File: src/rtl/ks_gen_pkg.sv
// Shared types and constants for the keystream generator: FSM states,
// GF(2^8) reduction constant and the byte/word widths.
package ks_gen_pkg;

    localparam int BYTE_W = 8;
    localparam int WORD_W = 32;

    localparam logic [BYTE_W-1:0] GF_POLY = 8'h1B;

    typedef enum logic [1:0] {
        ST_IDLE,
        ST_WARMUP,
        ST_RUN,
        ST_DONE
    } ks_state_e;

    // Multiplication by 2 in GF(2^8), reduced by GF_POLY.
    function automatic logic [BYTE_W-1:0] xt(input logic [BYTE_W-1:0] b);
        return {b[BYTE_W-2:0], 1'b0} ^ (b[BYTE_W-1] ? GF_POLY : '0);
    endfunction

endpackage

File: src/rtl/ks_gen_s.sv
// Byte-mixing function s: folds the 32-bit state {A0,A1,A2,A3} into one byte
// f = A0 ^ xt(A1^A2) ^ A2 ^ A3. Purely combinational.
module s
    import ks_gen_pkg::*;
(
    input  logic [WORD_W-1:0] data_in,
    output logic [BYTE_W-1:0] data_out
);

    logic [BYTE_W-1:0] a0, a1, a2, a3;

    assign a0 = data_in[31:24];
    assign a1 = data_in[23:16];
    assign a2 = data_in[15:8];
    assign a3 = data_in[7:0];

    assign data_out = a0 ^ xt(a1 ^ a2) ^ a2 ^ a3;

endmodule

File: src/rtl/ks_gen.sv
// Keystream generator: a 32-bit shift-and-mix state that is seeded, stepped
// WARMUP times without output, then emits len bytes under valid/ready.
module ks_gen
    import ks_gen_pkg::*;
#(
    parameter int WARMUP = 16
) (
    input  logic        clk,
    input  logic        rst,
    input  logic        load,
    input  logic [31:0] seed_in,
    input  logic        start,
    input  logic [15:0] len,
    output logic [7:0]  ks_out,
    output logic        ks_valid,
    input  logic        ks_ready,
    output logic        busy,
    output logic        done
);

    localparam logic [7:0] WARM_LAST = 8'(WARMUP - 1);

    ks_state_e         state_q, state_nxt;
    logic [WORD_W-1:0] word_q;
    logic [WORD_W-1:0] word_step;
    logic [15:0]       rem_q;
    logic [7:0]        warm_q;
    logic              done_q;
    logic [BYTE_W-1:0] f;
    logic              xfer;

    s u_mix (
        .data_in  (word_q),
        .data_out (f)
    );

    assign word_step = {word_q[23:0], f};
    assign xfer      = ks_valid & ks_ready;

    assign ks_out   = f;
    assign ks_valid = (state_q == ST_RUN) && (rem_q != '0);
    assign busy     = (state_q == ST_WARMUP) || (state_q == ST_RUN);
    assign done     = done_q;

    always_comb begin
        // NOTE: default first so every path assigns state_nxt and no latch is inferred.
        state_nxt = state_q;
        unique case (state_q)
            ST_IDLE, ST_DONE: begin
                if (start) begin
                    state_nxt = (WARMUP > 0) ? ST_WARMUP : ST_RUN;
                end
            end
            ST_WARMUP: begin
                if (warm_q == WARM_LAST) begin
                    state_nxt = ST_RUN;
                end
            end
            ST_RUN: begin
                // Leave on the last transfer, or at once when the run was empty.
                if (rem_q == '0 || (xfer && rem_q == 16'd1)) begin
                    state_nxt = ST_DONE;
                end
            end
            default: state_nxt = ST_IDLE;
        endcase
    end

    always_ff @(posedge clk) begin
        // NOTE: non-blocking assignments so every register samples pre-edge values.
        if (rst) begin
            state_q <= ST_IDLE;
            word_q  <= '0;
            rem_q   <= '0;
            warm_q  <= '0;
            done_q  <= 1'b0;
        end else begin
            state_q <= state_nxt;
            done_q  <= (state_nxt == ST_DONE) && (state_q != ST_DONE);
            unique case (state_q)
                ST_IDLE, ST_DONE: begin
                    if (load) begin
                        word_q <= seed_in;
                    end
                    if (start) begin
                        rem_q  <= len;
                        warm_q <= '0;
                    end
                end
                ST_WARMUP: begin
                    word_q <= word_step;
                    warm_q <= warm_q + 8'd1;
                end
                ST_RUN: begin
                    if (xfer) begin
                        word_q <= word_step;
                        rem_q  <= rem_q - 16'd1;
                    end
                end
                default: ;
            endcase
        end
    end

endmodule

File: config.mk
export PLATFORM = ihp-sg13g2
export DESIGN_NAME = ks_gen
export DESIGN_NICKNAME = d
export VERILOG_FILES = /design/src/rtl/ks_gen_pkg.sv /design/src/rtl/ks_gen_s.sv /design/src/rtl/ks_gen.sv
export SDC_FILE = /design/constraint.sdc
export NUM_CORES = 1
export LEC_CHECK = 0
export BUFFER_PORTS_ARGS = -buffer_cell sg13g2_buf_2
export CAP_MARGIN = 5
export CORE_MARGIN = 24
export CORE_UTILIZATION = 52
export DETAILED_ROUTE_END_ITERATION = 10
export PLACE_DENSITY_LB_ADDON = 0.25
export SETUP_SLACK_MARGIN = 0.2
export SLEW_MARGIN = 10
export SYNTH_ARGS = -nofsm -noshare
export SYNTH_HDL_FRONTEND = slang
export SYNTH_HIERARCHICAL = 1
export SYNTH_SLANG_ARGS = --single-unit
File: constraint.sdc
create_clock -name clk -period 1.2 [get_ports clk]
set_input_delay 0.3 -clock clk [delete_from_list [all_inputs] [get_ports clk]]
set_output_delay 0.3 -clock clk [all_outputs]
set_load 0.01 [all_outputs]
=== Word-level counts from Yosys, hierarchy flattened ===
Cells that the tools add are included.

* Mux-type cells: 13
* Add/subtract/negate cells: 2
* Equal/unequal tests: 10
* Reductions and logical operators: 14
* Bitwise logic cells: 6

{| class="wikitable"
|+ Operator list
! kind !! count
|-
| one-hot mux 32 bit (3 select lines) || 1
|-
| 2-to-1 mux 32 bit || 2
|-
| XOR 8 bit || 5
|-
| 2-to-1 mux 16 bit || 2
|-
| one-hot mux 16 bit (2 select lines) || 1
|-
| equality test 16 x 1 -> 1 bit, second input constant || 1
|-
| logical NOT 16 bit || 1
|-
| one-hot mux 8 bit (2 select lines) || 1
|-
| nonzero test 16 bit || 1
|-
| subtractor 16 x 1 -> 16 bit, second input constant || 1
|-
| adder 8 x 1 -> 8 bit, second input constant || 1
|-
| equality test 8 x 4 -> 1 bit, second input constant || 1
|-
| 2-to-1 mux 8 bit || 1
|-
| inequality test 2 bit, second input constant || 4
|-
| equality test 2 bit, second input constant || 3
|-
| 2-to-1 mux 2 bit || 3
|-
| one-hot mux 2 bit (3 select lines) || 1
|-
| 2-to-1 mux 5 bit || 1
|-
| AND reduction 2 bit || 2
|-
| nonzero test 2 bit || 2
|-
| logical AND 1 bit || 3
|-
| AND reduction 3 bit || 1
|-
| equality test 2 x 1 -> 1 bit, second input constant || 1
|-
| logical NOT 2 bit || 1
|-
| other kinds (3) || 4
|}

* Logic and storage cells: 50
* Input bits: 53
* Register bits: 59
* Output and inout bits: 11

=== Depth between registers and ports, before layout ===
* Depth in word-level cells: 9
* Mapped depth: 8
* Mapped depth without buffers: 6

=== Cells and area by module ===
Netlist, hierarchy kept.

{| class="wikitable"
|+ By module, submodules not included
! module !! cells each !! times used !! area an instance (um^2)
|-
| ks_gen || 393 || 1 || 6179.5
|-
| s || 33 || 1 || 479.0
|}

=== Worst setup path before layout ===
Ideal clock, no wire load.

* Path kind: register to register
* Start: reg rem_q[1]
* End: reg rem_q[9]
* Stages on the path, launching flop included: 7
* Slack: -0.079 ns
* Arrival: 1.154 ns
* Required time: 1.074 ns
* Path through: dfrbpq_1 -> nor4_2 -> nand4_1 -> a21oi_2 -> buf_8 -> o21ai_1 -> a21oi_2

* Cells in the longest elaborated chain, start to end: 5
* Elaborated cells between the ends (all ways): 8
* Classes of those cells: add/sub: 1; eq/ne: 1; mux: 2; bitwise: 1; reduce/logical: 3

{| class="wikitable"
|+ Ends and longest elaborated chain
! element !! line !! source
|-
| from (decl) || ks_gen.sv:26 || <nowiki>logic [15:0] rem_q;</nowiki>
|-
| from (signal assigned) || ks_gen.sv:86 || <nowiki>rem_q <= len;</nowiki>
|-
| from (signal assigned) || ks_gen.sv:97 || <nowiki>rem_q <= rem_q - 16'd1;</nowiki>
|-
| parallel branches: the longest is 5 deep, another holds subtractor 16 x 1 -> 16 bit || -- ||
|}

Several ways; the timed one is not identified. The select of a mux whose other input is x is not followed.
A chain may end at the register's enable or synchronous reset.

=== Worst setup path in the final report ===
* Start: reg word_q[23]
* End: out ks_out[4]

* Cells in the longest elaborated chain, start to end: 6

{| class="wikitable"
|+ Ends and longest elaborated chain
! element !! line !! source
|-
| from (decl) || ks_gen.sv:24 || <nowiki>logic [WORD_W-1:0] word_q;</nowiki>
|-
| from (signal assigned) || ks_gen.sv:83 || <nowiki>word_q <= seed_in;</nowiki>
|-
| from (signal assigned) || ks_gen.sv:91 || <nowiki>word_q <= word_step;</nowiki>
|-
| from (signal assigned) || ks_gen.sv:96 || <nowiki>word_q <= word_step;</nowiki>
|-
| XOR 8 bit || ks_gen_s.sv:17 || <nowiki>assign data_out = a0 ^ xt(a1 ^ a2) ^ a2 ^ a3;</nowiki>
|-
| 2-to-1 mux 5 bit || ks_gen_pkg.sv:19 || <nowiki>return {b[BYTE_W-2:0], 1'b0} ^ (b[BYTE_W-1] ? GF_POLY : '0);</nowiki>
|-
| XOR 8 bit || ks_gen_pkg.sv:19 ||
|-
| XOR 8 bit (3 in a row) || ks_gen_s.sv:17 ||
|-
| to (decl) || ks_gen.sv:14 || <nowiki>output logic [7:0] ks_out,</nowiki>
|}

Every way passes these cells.

==> run_results.csv <==
group,metric,value,unit
cells_and_area,syn2layout_area_growth,54.0,%
route,viasPerCell,5.72,
cells_and_area,final_nets,742,
worst_setup_path,r2r_end,"word_q[13]$_SDFFE_PP0P_",
die,die_x,161,um
sta,hold_viol_final,0,
hold_path,hold_start,"rst",
worst_setup_path,critPathKind,"reg2out",
clock_network,cts_buffers,17,
grt,gr-usage-metal3,0.122,
sta,slew_headroom,0.901,
clock_network,root_buffer,"buf_4",
clock_network,clockBufferDepth,2,
sta,rsz0062_at_grt,"yes",
worst_setup_path,rrSetupSlack,-0.30,ns
logic_synthesis,synth-simple-area-share,0.243,
sta,fin_crit,1.53,ns
logic_synthesis,synthDominantCellAreaShare,0.434,
clock_network,cts_hold_buf,0,
logic_synthesis,ys_warn_count,4,
place,numPortBuffers,63,
logic_synthesis,synth_area,6660,um^2
clock_network,cts_tree,"done",
sta,drv_fanout,1,
pwr,vdd_drop_max,10400,uV
grt,grt_use_metal4,0.000869,
sta,drv_slew,0,
logic_synthesis,ys_seq_area_frac,0.434,
worst_setup_path,endpoint_kind,"output port",
clock_network,cts.clk_slew.worst_paths,0.03,ns
pwr,leakage,229,nW
worst_setup_path,worstPathRequired,0.90,ns
worst_setup_path,reg2regPathDepth,11,
route,vias,4018,
logic_synthesis,synth_ff_type,"dfrbpq_1",
cells_and_area,antenna_cells,0,
logic_synthesis,synth_compound_area_frac,0.105,
pwr,finalPower,0.00615,W
logic_synthesis,synth_xor_area_frac,0.0828,
cells_and_area,drive_gt1_frac,0.379,
die,rows,29,
grt,antenna_found_initial,0,
route,drtIter0Drc,415,
worst_setup_path,crit_top_cell,"xnor2_1",
grt,busiest_layer,"Metal2",
die,core,12400,um^2
cells_and_area,fill_cells,437,
logic_synthesis,synth_mux_area_frac,0.0954,
grt,metal2_usage,0.242,
hold_path,hold_class,"in2reg",
worst_setup_path,cp_slowest_cell,"xnor2_1",
route,drc,0,
grt,first_global_vias,3878,
worst_setup_path,cp_slowest_stage_delay,0.23,ns
sta,fmax,652,MHz
grt,grtUsageTotal,0.0876,
sta,fin_tns_setup,-12.22,ns
logic_synthesis,synth_seq_cells,59,
logic_synthesis,synthDistinctLibCells,31,
worst_setup_path,path_max_fanout,2,
sta,setup_slack,-0.334,ns
place,dp_hpwl,11000,um
worst_setup_path,crit_chain,"xnor2_1, xnor2_1, xnor2_1, buf_2",
die,ios,64,
sta,finClkSkew,0.00841,ns
sta,tightest_slew,0.248,ns
worst_setup_path,crit_arrival,1.23,ns
worst_setup_path,startpoint_type,"flip-flop",
die,tap_cells,0,
place,gp_congestion,0.555,
cells_and_area,utilization,0.829,
die,die_h,161,um
sta,holdWs,0.177,ns
job,maxCapViolCount,0,
pwr,power_density,600,nW/um^2
route,antenna_left,0,
logic_synthesis,syn_area_per_cell,15.6,um^2
route,wirelength,18300,um
route,wl_per_cell,26.1,um
sta,fin_crit_sh,1.28,
clock_network,htree_levels,4,
worst_setup_path,reg2reg_from,"rem_q[5]$_SDFFE_PP0P_",
status,violations,"max-fanout violations, negative setup slack",
logic_synthesis,yosysTopAreaCell,"dfrbpq_1",
clock_network,clk_latency,0.34,ns
worst_setup_path,endpoint,"ks_out[4]",
clock_network,clock_sinks,59,
grt,grt_max_degree,17,
route,dr.pass1.iters,4,
die,initial_core_util,0.539,
grt,grt-ovfl-total,0,
logic_synthesis,synthTopCellsByArea,"dfrbpq_1 (43%), mux2_1 (9.5%), nor2_1 (9.2%)",
die,die_area,26000,um^2
logic_synthesis,synth_comb_area_leader,"simple AND/OR/NAND/NOR gates",
worst_setup_path,startpoint,"word_q[23]$_SDFFE_PP0P_",
grt,grt_pass1_wl,25900,um
logic_synthesis,syn_inst,426,
sta,final-setup-viol-count,59,
status,status,"finished, violations left",
logic make-up (layout without fill, tap and decap cells):
family,count (synthesis),in the layout
AO/OA/AOI/OAI,69,69
XOR/XNOR,38,38
AND/OR/NAND/NOR,191,191
flip-flops,59,59
buffers and inverters,33,251
other,1,59
multiplexers,35,35
sequential cells by signal (all words and copies together), names as in the netlist:
| register | flops |
|---|---|
| done | 1 |
| rem_q | 16 |
| word_q | 32 |
| warm_q | 8 |
| state_q | 2 |
worst min path at each step:
stage / endpoint / depth (start not counted)
6_report: rem_q[0]$_SDFFE_PP0P_ / 2
5_1_grt: state_q[1]$_SDFF_PP0_ / 2
4_1_cts: state_q[1]$_SDFF_PP0_ / 2
3_5_place_dp: word_q[24]$_SDFFE_PP0P_ / 2
3_3_place_gp: word_q[25]$_SDFFE_PP0P_ / 2
2_1_floorplan: rem_q[6]$_SDFFE_PP0P_ / 2
critical path: cells and delay by family, from the launching register on:
family | cells | cell delay, ns
xor+xnor | 3 | 0.58
buf+inv | 1 | 0.12
flops | 1 | 0.19
placed cells by master (no fill, tap or decap), types with 4 or more instances in the layout:
| master | n |
|---|---|
| nor2_2 | 58 |
| buf_8 | 41 |
| buf_2 | 92 |
| a21oi_2 | 10 |
| a21o_1 | 5 |
| tiehi | 59 |
| dfrbpq_2 | 18 |
| nor4_2 | 4 |
| nor3_2 | 29 |
| inv_1 | 12 |
| a22oi_1 | 10 |
| o21ai_1 | 26 |
| a21oi_1 | 16 |
| dfrbpq_1 | 41 |
| nor3_1 | 13 |
| or2_1 | 6 |
| buf_1 | 96 |
| buf_16 | 7 |
| and2_1 | 11 |
| xnor2_1 | 36 |
| nor2_1 | 27 |
| mux2_1 | 35 |
| nand2_1 | 15 |
| nand3_1 | 6 |
| nand4_1 | 6 |
through the flow:
| step | setup slack, ns | instances | instance area (um^2) |
|---|---|---|---|
| floorplan | -0.0468 | 484 | 7130 |
| global placement | -0.0753 | 604 | 8210 |
| detailed placement | -0.150 | 604 | 8210 |
| CTS | -0.265 | 682 | 9750 |
| global route | -0.398 | 702 | 10300 |
| finish | -0.334 | 702 | 10300 |
routing by layer:
metal,wire [um],part of all wire
Metal3,7170,0.39
Metal4,672,0.037
Metal5,0,0
Metal2,10500,0.57
power breakdown:
group / switching, W / internal, W
Sequential: 0.0000866 / 0.00284
Combinational: 0.000716 / 0.000743
Clock: 0.000654 / 0.00111
Total: 0.00146 / 0.00470
area by class of cell:
type / instances / area [um^2] / share of cell area
Clock buffer: 27 / 464 / 0.0453
Clock inverter: 5 / 27.2 / 0.00265
Sequential cell: 59 / 2920 / 0.285
Inverter: 7 / 38.1 / 0.00372
Tie cell: 59 / 428 / 0.0418
Multi-Input combinational cell: 333 / 3980 / 0.388
Timing Repair Buffer: 212 / 2400 / 0.234
Yosys cell counts (4+ instances only):
library cell and number:
nand3_1 6, o21ai_1 26, and2_1 12, nor3_1 42, nor4_1 5, buf_1 19, dfrbpq_1 59, a22oi_1 10
nor2_1 84, a21oi_2 5, nor2b_1 4, a21oi_1 21, a21o_1 6, mux2_1 35, nand4_1 6, nand2_1 16
xnor2_1 36, buf_2 5, or2_1 6, inv_1 7
timing repair:
action	4_1_cts	5_1_grt
setup endpoints to repair	68	69
cloned	0	0
setup buffers	46	20
gates resized for setup	115	61
pin swaps	48	56
Note: power is estimated with default switching activity, not from simulation.
